**config.mk**
```make
export PLATFORM = ihp-sg13g2
export DESIGN_NAME = vend_arbiter
export DESIGN_NICKNAME = d
export VERILOG_FILES = /design/src/rtl/vend_pkg.sv /design/src/rtl/rr_arb2.sv /design/src/rtl/vend_arbiter.sv
export SDC_FILE = /design/constraint.sdc
export NUM_CORES = 1
export LEC_CHECK = 0
export BUFFER_PORTS_ARGS = -buffer_cell sg13g2_buf_2
export CORE_UTILIZATION = 40
export DETAILED_ROUTE_END_ITERATION = 10
export PLACE_DENSITY = 0.72
export SLEW_MARGIN = 20
export SYNTH_ARGS = -nofsm -noshare
export SYNTH_HDL_FRONTEND = slang
export SYNTH_SLANG_ARGS = --single-unit
```
**constraint.sdc**
```tcl
create_clock -name clk -period 1.3 [get_ports clk]
set_clock_uncertainty 0.1 [all_clocks]
set_input_delay 0.065 -clock clk [delete_from_list [all_inputs] [get_ports clk]]
set_output_delay 0.065 -clock clk [all_outputs]
set_load 0.005 [all_outputs]
```
**src/rtl/vend_pkg.sv**
```systemverilog
// Shared coin/product encodings, arbiter FSM states and coin valuation for the vending front-end.
package vend_pkg;

  localparam logic [1:0] COIN_ONE     = 2'b00;
  localparam logic [1:0] COIN_TWO     = 2'b01;
  localparam logic [1:0] COIN_FIVE    = 2'b10;
  localparam logic [1:0] COIN_NONE    = 2'b11;

  localparam logic [1:0] PROD_NONE    = 2'b00;
  localparam logic [1:0] PROD_CHOC    = 2'b01;
  localparam logic [1:0] PROD_DRINK   = 2'b10;

  typedef enum logic [2:0] {
    ST_IDLE,
    ST_START,
    ST_CHOICE,
    ST_COIN,
    ST_ABORT,
    ST_RESP
  } state_t;

  // Invalid coins are accepted but are worth nothing.
  function automatic logic [3:0] coin_value(input logic [1:0] code);
    case (code)
      COIN_ONE:  return 4'd1;
      COIN_TWO:  return 4'd2;
      COIN_FIVE: return 4'd5;
      default:   return 4'd0;
    endcase
  endfunction

endpackage

```
**src/rtl/rr_arb2.sv**
```systemverilog
// Two-way round-robin arbiter; a simultaneous request goes to the panel not served last.
// Grant is combinational; the last-grant pointer moves only when a session retires.
module rr_arb2 (
  input  logic       clk,
  input  logic       rst,
  input  logic [1:0] req,
  input  logic       upd,
  input  logic       upd_idx,
  output logic       any,
  output logic       gnt
);

  logic last;

  always_ff @(posedge clk) begin
    if (rst) begin
      last <= 1'b1;
    end else if (upd) begin
      last <= upd_idx;
    end
  end

  assign any = |req;
  assign gnt = (&req) ? ~last : req[1];

endmodule

```
**src/rtl/vend_arbiter.sv**
```systemverilog
// Shares one vending core between two panels: one session at a time, coin handshakes
// forwarded to the core, timeout abort with refund, response held until the panel takes it.
module vend_arbiter #(
  parameter int TIMEOUT = 15
) (
  input  logic       clk,
  input  logic       rst,
  input  logic [1:0] req,
  input  logic [1:0] req_choice,
  input  logic [1:0] coin_valid,
  input  logic [3:0] coin_code,
  output logic [1:0] coin_ready,
  output logic [1:0] rsp_valid,
  input  logic [1:0] rsp_ready,
  output logic [1:0] rsp_product,
  output logic [2:0] rsp_change,
  output logic [3:0] rsp_refund,
  output logic       rsp_abort,
  output logic       vm_start,
  output logic       vm_choice,
  output logic       vm_rst,
  output logic [1:0] vm_coins,
  input  logic       vm_done,
  input  logic [1:0] vm_product,
  input  logic [2:0] vm_change,
  output logic       busy
);

  import vend_pkg::*;

  localparam logic [3:0] IDLE_LAST = 4'(TIMEOUT - 1);

  state_t     state;
  logic       grant;
  logic [3:0] credit;
  logic [3:0] idle_cnt;
  logic       arb_any;
  logic       arb_gnt;
  logic       coin_hs;
  logic [1:0] gnt_code;
  logic [1:0] gnt_onehot;
  logic [4:0] credit_sum;

  rr_arb2 u_arb (
    .clk     (clk),
    .rst     (rst),
    .req     (req),
    .upd     ((state == ST_RESP) && rsp_ready[grant]),
    .upd_idx (grant),
    .any     (arb_any),
    .gnt     (arb_gnt)
  );

  // A coin is never taken in the cycle the core reports completion.
  assign gnt_code   = grant ? coin_code[3:2] : coin_code[1:0];
  assign gnt_onehot = grant ? 2'b10 : 2'b01;
  assign coin_hs    = (state == ST_COIN) && coin_valid[grant] && !vm_done;
  assign credit_sum = {1'b0, credit} + {1'b0, coin_value(gnt_code)};
  assign coin_ready = coin_hs ? gnt_onehot : 2'b00;
  assign vm_coins   = coin_hs ? gnt_code : COIN_NONE;
  assign vm_rst     = rst || (state == ST_ABORT);

  always_ff @(posedge clk) begin
    if (rst) begin
      state       <= ST_IDLE;
      grant       <= 1'b0;
      vm_choice   <= 1'b0;
      vm_start    <= 1'b0;
      busy        <= 1'b0;
      credit      <= 4'd0;
      idle_cnt    <= 4'd0;
      rsp_valid   <= 2'b00;
      rsp_product <= PROD_NONE;
      rsp_change  <= 3'd0;
      rsp_refund  <= 4'd0;
      rsp_abort   <= 1'b0;
    end else begin
      vm_start <= 1'b0;
      case (state)
        ST_IDLE: begin
          if (arb_any) begin
            state     <= ST_START;
            grant     <= arb_gnt;
            vm_choice <= req_choice[arb_gnt];
            vm_start  <= 1'b1;
            busy      <= 1'b1;
            credit    <= 4'd0;
          end
        end
        ST_START:  state <= ST_CHOICE;
        ST_CHOICE: begin
          state    <= ST_COIN;
          idle_cnt <= 4'd0;
        end
        ST_COIN: begin
          if (vm_done) begin
            state       <= ST_RESP;
            rsp_valid   <= gnt_onehot;
            rsp_product <= vm_product;
            rsp_change  <= vm_change;
            rsp_refund  <= 4'd0;
            rsp_abort   <= 1'b0;
          end else if (coin_hs) begin
            credit   <= credit_sum[4] ? 4'hF : credit_sum[3:0];
            idle_cnt <= 4'd0;
          end else if (idle_cnt == IDLE_LAST) begin
            state <= ST_ABORT;
          end else begin
            idle_cnt <= idle_cnt + 4'd1;
          end
        end
        ST_ABORT: begin
          state       <= ST_RESP;
          rsp_valid   <= gnt_onehot;
          rsp_product <= PROD_NONE;
          rsp_change  <= 3'd0;
          rsp_refund  <= credit;
          rsp_abort   <= 1'b1;
        end
        ST_RESP: begin
          if (rsp_ready[grant]) begin
            state     <= ST_IDLE;
            rsp_valid <= 2'b00;
            busy      <= 1'b0;
          end
        end
        default: state <= ST_IDLE;
      endcase
    end
  end

endmodule

```
### Word level (Yosys, flattened, before mapping)

Index checks and enable logic that the tools add are counted.

* bits in registers: 28
* latch bits: 0
* memory bits (writable): 0
* bits in read-only memories: 0
* bits of input ports: 20
* output and inout bits: 20
* logic and storage cells: 99
* memories: 0

* add/subtract/negate cells: 2
* multipliers: 0
* divide/modulo/power cells: 0
* order comparisons: 2
* equality and inequality tests: 16
* shift-type cells: 0
* muxes and demuxes: 42
* bitwise operators: 2
* reduce and logical (&&, ||, !) cells: 22

Operator list (number)
* $mux 4: 8
* $pmux 4 s2: 3
* $mux 3: 6
* $pmux 3 s6: 1
* $mux 2: 7
* $mux 1: 11
* $pmux 3 s3: 1
* $reduce_and 3->1: 3
* $ne 2x2->1 const B: 4
* $reduce_and 4->1: 2
* $reduce_bool 2->1: 4
* $eq 3x2->1 const B: 2
* $eq 3x3->1 const B: 2
* $ne 3x3->1 const B: 2
* $pmux 2 s3: 1
* $pmux 3 s2: 1
* $reduce_and 2->1: 3
* $add 4x4->5: 1
* $add 4x1->4 const B: 1
* $eq 4x4->1 const B: 1
* $lt 1x2->1 const B: 2
* $pmux 1 s2: 2
* $pmux 2 s2: 1
* $reduce_or 2->1: 2
* 12 further kinds: 15

### Depth between registers and ports, before layout

Gate-level depths: netlist (run 1).

* word-level depth: 8
* gate-level depth with buffers: 6

### Modules after synthesis

Synthesis (run 1) repeated with hierarchy kept, for this count alone.

* cells, all modules: 204
* area, all modules: 3030.0 µm²

Modules (own cells, without submodules)
* vend_arbiter: times used 1, cells an instance 197, area an instance 2922.9 µm², sequential area each 1322.7 µm²
* rr_arb2: times used 1, cells an instance 7, area an instance 107.0 µm², sequential area each 49.0 µm²

### Least setup slack after synthesis (run 1)

Ideal clock, no wire load.

* path kind: reg-to-reg
* start: register grant
* end: register state[2]
* setup time: 0.126 ns
* arrival time: 1.004 ns
* data required time: 1.074 ns
* setup slack: 0.070 ns
* stages on the path, launching flop included: 6
* period minus slack after synthesis: 1.230 ns
* cell sequence: dfrbpq_1 -> mux2_2 -> or4_1 -> a221oi_1 -> a21o_1 -> a21oi_2

* word-level cells in the longest chain between the ends: 6
* elaborated cells between the ends (all ways): 9
* classes of those cells: 2 x eq/ne; 4 x mux; 3 x reduce/logical

Ends and longest elaborated chain
* from (decl): line vend_arbiter.sv:34 `logic grant;`
* from (signal assigned): line vend_arbiter.sv:83 `grant <= arb_gnt;`
* $mux 1 (not written as such) (2 in a row): line vend_arbiter.sv:57 `assign coin_hs = (state == ST_COIN) && coin_valid[grant] && !vm_done;`
* $logic_and 1x1->1 (2 in a row): line vend_arbiter.sv:57
* $ne 3x3->1 (no source line)
* $reduce_and 4->1 (no source line) *
* to (signal assigned): line vend_arbiter.sv:65 `state <= ST_IDLE;`
* to (signal assigned): line vend_arbiter.sv:82 `state <= ST_START;`
* to (signal assigned): line vend_arbiter.sv:90 `ST_START: state <= ST_CHOICE;`
* to (decl): line vend_arbiter.sv:33 `state_t state;`

Every way passes the cells marked *; elsewhere a longest branch is shown, timed or not. The select of a mux whose other input is x is not followed.
A chain may end at the register's enable or synchronous reset.

### Worst setup path after layout (run 1)

Same ends and word-level chain as after synthesis.

==> results of run 1 <==
==> repair_timing <==
| item | in CTS | in global routing |
|---|---|---|
| pin swaps | 0 | 7 |
| hold endpoints to repair | 9 | 0 |
| setup buffers | 1 | 10 |
| resized for setup | 3 | 13 |
| hold buffers | 7 | 0 |
| endpoints found under the setup margin | 2 | 13 |
==> worst min-delay path, cell delays in order <==
cell and delay (ps):
buf_2 70, nor3_1 40, o21ai_1 90, o21ai_1 40
==> cells by family (layout without fill, tap and decap cells) <==
logic type                Yosys count  after routing  synth area share
and+or+nand+nor                    93             93             0.276
AOI/OAI and AO/OA                  49             49             0.164
DFF                                28             28             0.458
buffers and inverters              22             92            0.0533
muxes                               6              6            0.0369
xor gates and xnor gates            2              2           0.00969
other                               1             28           0.00242
==> flip-flops by register name (all words and copies together) (netlist names) <==
signal,flops
grant,1
rsp_product,2
state,3
rsp_abort,1
vm_start,1
rsp_change,3
credit,4
vm_choice,1
idle_cnt,4
busy,1
u_arb.last,1
rsp_refund,4
rsp_valid,2
==> cells in the final DEF, fill, tap and decap left out, types with 2 or more instances in the layout <==
master          n
a21o_1          5
a21oi_1        21
a21oi_2         2
a221oi_1        3
a22oi_1         4
and2_1          4
and3_1          4
buf_1          20
buf_2          47
buf_4           5
dfrbpq_1       27
dlygate4sd3_1   7
inv_1          13
mux2_1          4
mux2_2          2
nand2_1        20
nand2_2         4
nand2b_1        3
nand3_1         9
nand3b_1        3
nor2_1         17
nor2b_1         5
nor3_1          7
nor4_1          4
o21ai_1        14
or2_1           5
or3_1           2
or4_1           2
tiehi          28
xnor2_1         2
==> through the flow <==
step	power, mW	area, um^2	TNS (ps)	std cells	hold slack [ps]
6_report	1.93	3900	0	298	48.5
5_1_grt	2.01	3900	-23.5	298	31.0
4_1_cts	1.92	3780	0	288	34.4
3_5_place_dp	1.57	3580	0	275	128
3_3_place_gp	1.57	3580	0	275	128
2_1_floorplan	1.48	3190	0	228	69.8
==> power by group through the flow <==
stage	clock (mW)	combinational (mW)	sequential (mW)
after floorplan	0	0.210	1.27
after global placement	0	0.303	1.27
after detailed placement	0	0.305	1.27
after CTS	0.344	0.321	1.25
after global routing	0.367	0.385	1.26
final	0.327	0.348	1.25
==> per-layer routing <==
layer | routed length, um | track usage | up-vias
Metal1 | - | - | 894
Metal2 | 3580 | 0.156 | 703
Metal3 | 2460 | 0.0853 | 35
Metal4 | 204 | 0 | 0
Metal5 | 0 | 0 | -
==> area by class of cell <==
class	instances	area, um^2
Multi-Input combinational cell	150	1490
Timing Repair Buffer	74	686
Clock buffer	5	72.6
Tie cell	28	203
Fill cell	414	3250
Inverter	13	70.8
Sequential cell	28	1370
==> worst min path at each step <==
stage               slack [ps]     startpoint            end
floorplan                   70   vm_change[0]  rsp_change[0]
global placement           130            rst          grant
detailed placement         130            rst          grant
CTS                         30  req_choice[0]      vm_choice
global route                30  req_choice[0]      vm_choice
finish                      50        vm_done    idle_cnt[1]
==> out/results.txt, run 1 <==
IO Port Bufs = 39
via count = 1632
startpoint type of the worst setup path = flip-flop
CP max-delay cell = or4_1
Worst Path Buf+Inv = 1
Setup CP Type = flip-flop to flip-flop
Yosys cell types = 30
synthesis-stage register bit count = 28
Mapped Area = 3000 um^2
DP Worst Slack = 15.9 ps
register share of total power = 0.650
Leak = 219 nW
Cells after Synth = 201
n_diodes = 0
Worst Hold Class = input port to flip-flop
fin crit period = 1260 ps
Max Cap Violations = 0
Num Clock Sinks = 28
ANT nets after route = 0
hold depth = 4
Crit path depth = 6
R2R cell count = 6
Syn-to-layout area delta = 30.0%
root buffer cell = buf_4
Arr. time, crit path = 1240 ps
worst vdd ir = 5.76 mV
num rows = 22
Clk network pwr share = 0.170
dominant synthesized flop cell = dfrbpq_1
clock buffer depth = 2
Switch Pwr = 391 uW
period utilization = 0.968
Final setup viols = 0
Slew Limit Headroom = 0.904
measured slew at the worst slew-check pin = 241 ps
cell taking the most area after synthesis = dfrbpq_1
Pre-Repair DR Iteration Count = 4
GPL Wtd Cong = 0.447
total gr overflow = 0
initial antenna violation count = 0
num tapcells = 0
launch point of the worst path = grant
Boundary Pins = 40
critical path peak fanout = 4
worst setup margin = 41.0 ps
chip height = 122 um
Starting Density = 0.419
post-DP HPWL = 4910 um
f_max = 0.794 GHz
R2R Setup Slk = 40 ps
worst r2r dst = state[2]
post-synthesis sequential area ratio = 0.458
Avg Inst Size Synth = 14.9 um^2
DRC viols = 0
Clock Pin Slew Worst Setup and Hold Paths = 50 ps
Critical Path, Cell by Cell = mux2_2, or4_1, a221oi_1, buf_2, a21o_1, a21oi_2
status = finished clean
Power Dens Cells = 495 nW/um^2
layout cell share with drive strength beyond 1 = 0.215
die extent in x = 122 um
Pins Over Slew Limit = 0
TritonCTS buffer count = 5
worst skew pair latency = 200 ps
H-tree depth = 2
worst r2r src = grant
Core Util, Final = 0.545
Vias/cell = 5.48
sw frac = 0.203
Ys Warns = 1
family with the most delay on the worst path = compound AO/OA/AOI/OAI gates
Core ar. = 7150 um^2
share of the synthesized area in the top cell type = 0.458
global-route wire length before repair = 9560 um
Die Area = 14800 um^2
vias in the first global route = 1575
CP peak stage delay = 210 ps
Crit. End Element = flip-flop
max-fanout violation count = 0
Total GRT Usage = 0.0581
count leader, synth = dfrbpq_1
synth top area cells = dfrbpq_1 46%, a21oi_1 6.7%, nand2_1 5.8%
wire length per cell = 20.9 um
Nets = 320
crit path to = state[2]
final hold violation count = 0
drt total wl = 6240 um
top post-synthesis cells by count = 28 x dfrbpq_1, 24 x nand2_1, 22 x a21oi_1
Initial DRC Count = 87
CTS tree = done
largest net degree at the start of global routing = 9
Internal = 1.54 mW
combinational share of power = 0.180
Required @ worst endpoint = 1290 ps
Power figures use the tool's default switching activity.
==> inputs of run 2 (changes only) <==
==> constraint.sdc (replaced) <==
create_clock -name clk -period 1.1 [get_ports clk]
set_clock_uncertainty 0.1 [all_clocks]
set_input_delay 0.055 -clock clk [delete_from_list [all_inputs] [get_ports clk]]
set_output_delay 0.055 -clock clk [all_outputs]
set_load 0.005 [all_outputs]
==> run 2 against run 1 <==
The run now ends with setup timing unresolved. Clock power grew 17%. Critical path depth grew 2. Die area is the same. Maximum frequency grew 1.3%. Critical endpoint is now credit[2]. Largest power group unchanged.
==> out/results.txt, run 2 (synthesized netlist as in run 1, its figures left out) <==
Max Cap Violations = 0 (unchanged)
vias in the first global route = 1837 (+17%)
Arr. time, crit path = 1230 ps (about the same)
failing checks = setup timing
worst r2r src = grant
DR WL Metal3 = 2800 um (+14%)
largest net degree at the start of global routing = 8 (-1)
f_max = 0.805 GHz (+1.3%)
Power Dens Cells = 556 nW/um^2 (+12%)
num tapcells = 0 (unchanged)
R2R Setup Slk = -140 ps (-180 ps)
register share of total power = 0.625 (-0.025)
via count = 1849 (+13%)
Internal = 1.87 mW (+22%)
TritonCTS buffer count = 5 (unchanged)
launch point of the worst path = grant
Pre-Repair DR Iteration Count = 4 (unchanged)
Metal2 Wirelength = 4050 um (+13%)
R2R cell count = 8 (+2)
most frequent cells in the layout = 53 x buf_2, 42 x buf_1, 28 x tiehi
startpoint type of the worst setup path = flip-flop
Leak = 202 nW (-8.0%)
Core ar. = 7150 um^2 (unchanged)
Slew Limit Headroom = 0.921 (+0.0175)
hold path start = vm_done
Worst Hold Class = input port to flip-flop
max-fanout violation count = 0 (unchanged)
num rows = 22 (unchanged)
DR WL Metal4 = 399 um (+96%)
final hold violation count = 0 (unchanged)
crit path to = credit[2]
Pins Over Slew Limit = 0 (unchanged)
worst skew pair latency = 200 ps (about the same)
Clock Pin Slew Worst Setup and Hold Paths = 50 ps (about the same)
RSZ-0062 raised after global routing = true
die extent in x = 122 um (unchanged)
n_diodes = 0 (unchanged)
CTS tree = done
wire length per cell = 21.9 um (+4.6%)
Total GRT Usage = 0.0686 (+0.0105)
ANT nets after route = 0 (unchanged)
Vias/cell = 5.59 (+2.0%)
clock buffer depth = 2 (unchanged)
Initial DRC Count = 176 (+100%)
DRC viols = 0 (unchanged)
Crit. End Element = flip-flop
initial antenna violation count = 0 (unchanged)
Total Power = 2.37 mW (+23%)
worst setup margin = -143 ps (-184 ps)
Boundary Pins = 40 (unchanged)
Switch Pwr = 493 uW (+26%)
worst vdd ir = 3.28 mV (-43%)
measured slew at the worst slew-check pin = 197 ps (-44.0 ps)
Die Area = 14800 um^2 (unchanged)
combinational share of power = 0.214 (+0.034)
Syn-to-layout area delta = 42.2%
critical path peak fanout = 7 (+3)
largest registers = credit (4), idle_cnt (4), rsp_refund (4)
Nets = 353 (+10%)
global-route wire length before repair = 11300 um (+18%)
layout cell share with drive strength beyond 1 = 0.266 (+0.0511)
total gr overflow = 0 (unchanged)
root buffer cell = buf_4
drt total wl = 7250 um (+16%)
Num Clock Sinks = 28 (unchanged)
most common cell after layout, fill and taps aside = buf_2
Required @ worst endpoint = 1090 ps (-200 ps)
Setup CP Type = flip-flop to flip-flop
cell area after layout = 4260 um^2 (+9.3%)
IO Port Bufs = 39 (unchanged)
H-tree depth = 2 (unchanged)
Starting Density = 0.419 (unchanged)
sw frac = 0.208 (+0.00554)
fin crit period = 1240 ps (-16.3 ps)
GPL Wtd Cong = 0.472 (+5.5%)
Final setup viols = 27 (+27)
Clk network pwr share = 0.161 (-0.009)
post-DP HPWL = 5440 um (+11%)
worst r2r dst = credit[2]
Area after DPL = 3810 um^2 (+6.4%)
period utilization = 1.13 (+0.161)
status = finished, violations left
chip height = 122 um (unchanged)
## run 2: power groups by stage
stage          combinational (mW)  sequential (mW)  clock, mW
2_1_floorplan               0.250             1.50          0
3_3_place_gp                0.411             1.50          0
3_5_place_dp                0.418             1.50          0
4_1_cts                     0.467             1.48      0.403
5_1_grt                     0.553             1.48      0.430
6_report                    0.506             1.48      0.382
## run 2: critical path, cell delays in order, from the launching register on
cell,delay [ps]
dfrbpq_2,200
buf_4,100
nand2b_2,100
buf_1,80
nand4_1,140
buf_2,120
mux2_1,120
nor3_1,100
nor4_1,60
## run 2: what timing repair did
action | CTS | global route
hold buffers | 7 | 0
endpoints found under the hold margin | 7 | 0
gates resized for setup | 17 | 20
setup endpoints to repair | 23 | 32
setup buffers | 7 | 8
pin swaps | 4 | 10
cloned | 0 | 0
## run 2: layer usage
layer / vias to the layer above / global-route usage / part of all wire
Metal5: - / 0 / 0
Metal4: 0 / 0.000965 / 0.055
Metal3: 73 / 0.101 / 0.39
Metal2: 822 / 0.182 / 0.56
Metal1: 954 / - / -
## run 2: metrics by stage
step / worst slack [ps] / hold slack [ps] / std cells / utilization / TNS (ps)
finish: -143 / 44.4 / 331 / 0.596 / -2250
CTS: -142 / 31.9 / 323 / 0.577 / -2090
global placement: -132 / 125 / 304 / 0.533 / -994
global route: -211 / 67.7 / 331 / 0.596 / -4260
floorplan: -91.7 / 59.8 / 228 / - / -180
detailed placement: -156 / 129 / 304 / 0.533 / -1320
## run 2: final cells by class
| class | count | area, um^2 |
|---|---|---|
| clock buffers | 5 | 72.6 |
| fillers | 393 | 2890 |
| inverters | 13 | 70.8 |
| multi-input cells | 150 | 1550 |
| flip-flops and latches | 28 | 1370 |
| tie cells | 28 | 203 |
| repair buffers | 107 | 991 |
## run 2: worst min path at each step
stage                     cells after the start  slack, ps             end
after floorplan                               2         60   rsp_change[0]
after global routing                          4         70     idle_cnt[1]
after global placement                        3        120  rsp_product[1]
after CTS                                     4         30     idle_cnt[1]
after detailed placement                      3        130   rsp_change[1]
final                                         4         40     idle_cnt[1]
==> inputs of run 3 (changes only) <==
--- a/config.mk
+++ b/config.mk
@@ -8,7 +8,7 @@
 export BUFFER_PORTS_ARGS = -buffer_cell sg13g2_buf_2
 export CORE_UTILIZATION = 40
 export DETAILED_ROUTE_END_ITERATION = 10
-export PLACE_DENSITY = 0.72
+export PLACE_DENSITY_LB_ADDON = 0.1
 export SLEW_MARGIN = 20
 export SYNTH_ARGS = -nofsm -noshare
 export SYNTH_HDL_FRONTEND = slang
==> run 3 against run 2 <==
The run still ends with setup timing unresolved. Setup slack got worse by 33 ps. Register-to-register slack lost 30 ps. Critical path depth decreased by 2. Via count unchanged. Cell count is 5.1% higher. Routed wire length down 1.8%. Clock power barely moved. Largest power group unchanged. Highest routed layer is now Metal5.
==> out/results.txt, run 3 (synthesized netlist as in run 1, its figures left out) <==
multi-input logic area = 1580 um^2 (+2.2%)
clock buffer depth = 2 (unchanged)
num tapcells = 0 (unchanged)
initial antenna violation count = 0 (unchanged)
Power Dens Cells = 537 nW/um^2 (-3.3%)
RSZ-0062 raised after global routing = true
Leak = 190 nW (-5.8%)
Core ar. = 7150 um^2 (unchanged)
H-tree depth = 2 (unchanged)
Die Area = 14800 um^2 (unchanged)
vias in the first global route = 1806 (-1.7%)
via count = 1849 (unchanged)
DRC viols = 0 (unchanged)
setup_tns = -2330 ps (-86.0 ps)
Crit. End Element = flip-flop
drt total wl = 7120 um (-1.8%)
Switch Pwr = 508 uW (+3.0%)
CP peak stage delay = 210 ps (about the same)
ANT nets after route = 0 (unchanged)
largest net degree at the start of global routing = 9 (+1)
WHS = 26.1 ps (-18.2 ps)
Worst Hold Class = input port to flip-flop
GPL Wtd Cong = 0.473 (+0.25%)
Max Cap Violations = 0 (unchanged)
chip height = 122 um (unchanged)
DR WL Metal4 = 147 um (-63%)
layout cell share with drive strength beyond 1 = 0.305 (+0.0387)
Metal2 Wirelength = 4160 um (+2.6%)
measured slew at the worst slew-check pin = 287 ps (+89.8 ps)
Area after DPL = 3840 um^2 (+0.71%)
failing checks = setup timing
cell area after layout = 4550 um^2 (+6.9%)
Worst Path Buf+Inv = 1 (-2)
total gr overflow = 0 (unchanged)
IO Port Bufs = 39 (unchanged)
Arr. time, crit path = 1250 ps (+20 ps)
fin crit period = 1280 ps (+33.2 ps)
global-route wire length before repair = 10600 um (-6.2%)
n_diodes = 0 (unchanged)
register share of total power = 0.608 (-0.017)
wire length per cell = 20.4 um (-6.6%)
status = finished, violations left
Nets = 370 (+4.8%)
num rows = 22 (unchanged)
Pins Over Slew Limit = 0 (unchanged)
Slew Limit Headroom = 0.885 (-0.0358)
uppermost layer routed = Metal5
Clk network pwr share = 0.156 (-0.005)
root buffer cell = buf_4
family with the most delay on the worst path = compound AO/OA/AOI/OAI gates
startpoint type of the worst setup path = flip-flop
worst vdd ir = 7.20 mV (+120%)
die extent in x = 122 um (unchanged)
final hold violation count = 0 (unchanged)
Total GRT Usage = 0.0640 (-0.00463)
max-fanout violation count = 0 (unchanged)
Final setup viols = 28 (+3.7%)
f_max = 0.784 GHz (-2.6%)
Internal = 1.94 mW (+3.5%)
Pre-Repair DR Iteration Count = 4 (unchanged)
Fill cells = 379 (-3.6%)
critical path peak fanout = 4 (-3)
Num Clock Sinks = 28 (unchanged)
Boundary Pins = 40 (unchanged)
Sequential Area = 1380 um^2 (+0.40%)
Required @ worst endpoint = 1070 ps (-20 ps)
Setup CP Type = flip-flop to flip-flop
period utilization = 1.16 (+0.0302)
Vias/cell = 5.31 (-4.9%)
most common cell after layout, fill and taps aside = buf_2
Critical Path, Cell by Cell = mux2_2, or4_1, buf_1, a21o_1, a21o_2, o21ai_1
sw frac = 0.207 (-0.000742)
Initial DRC Count = 71 (-60%)
worst skew pair latency = 200 ps (about the same)
post-DP HPWL = 5130 um (-5.8%)
worst setup margin = -176 ps (-33.2 ps)
largest registers = credit (4), idle_cnt (4), rsp_refund (4)
CP max-delay cell = dfrbpq_2
CTS tree = done
Starting Density = 0.419 (unchanged)
Syn-to-layout area delta = 52.0%
TritonCTS buffer count = 5 (unchanged)
combinational share of power = 0.236 (+0.022)
Clock Pin Slew Worst Setup and Hold Paths = 50 ps (about the same)
DR WL Metal3 = 2790 um (-0.29%)
most frequent cells in the layout = 55 x buf_2, 51 x buf_1, 28 x tiehi
run 3: cell count changes in the layout (fill, tap and decap cells not counted), moves of 3 or more:
cell      before  now
a21oi_1       20   14
a21oi_2        3    9
buf_1         42   51
buf_8          2    8
dfrbpq_1      27   24
dfrbpq_2       1    4
nand2_1       20   15
nand2_2        4    9
run 3: through the flow:
step	util	cells	setup slack [ps]	total power, mW
floorplan	-	228	-91.7	1.75
global placement	0.537	305	-102	1.91
detailed placement	0.537	305	-138	1.91
CTS	0.588	328	-180	2.36
global route	0.637	348	-249	2.55
finish	0.637	348	-176	2.45
run 3: what timing repair did:
action	4_1_cts	5_1_grt
resized for setup	23	39
setup buffers	11	22
hold buffers	7	0
endpoints found under the hold margin	8	0
setup endpoints to repair	28	30
pin swaps	9	35
run 3: final timing paths:
check,start,to,slack [ps],cells after the start
setup reg to reg,grant,idle_cnt[3],-180,6
hold reg to reg,rsp_change[2],rsp_change[2],200,2
setup / recovery,grant,idle_cnt[3],-180,6
hold / removal,vm_done,idle_cnt[1],30,4
run 3: layout make-up:
class,instances,share of cell area
clock buffers,5,0.0159
inverters,13,0.0155
multi-input cells,150,0.347
flip-flops and latches,28,0.303
tie cells,28,0.0446
repair buffers,124,0.274
run 3: power groups by stage:
stage	logic (mW)	registers, mW	clock network, mW
2_1_floorplan	0.250	1.50	0
3_3_place_gp	0.411	1.50	0
3_5_place_dp	0.413	1.50	0
4_1_cts	0.483	1.48	0.392
5_1_grt	0.630	1.49	0.435
6_report	0.578	1.49	0.382
run 3: worst register-to-register path: cells and delay by family, from the launching register on:
| kind | cells | stage delay, ps |
|---|---|---|
| compound gates | 3 | 380 |
| buf+inv | 1 | 80 |
| flops | 1 | 210 |
| mux | 1 | 190 |
| simple gates | 1 | 190 |
run 3: layer usage:
metal,vias up,GRT usage
Metal2,823,0.169
Metal1,993,-
Metal3,30,0.0957
Metal4,3,0
Metal5,-,0
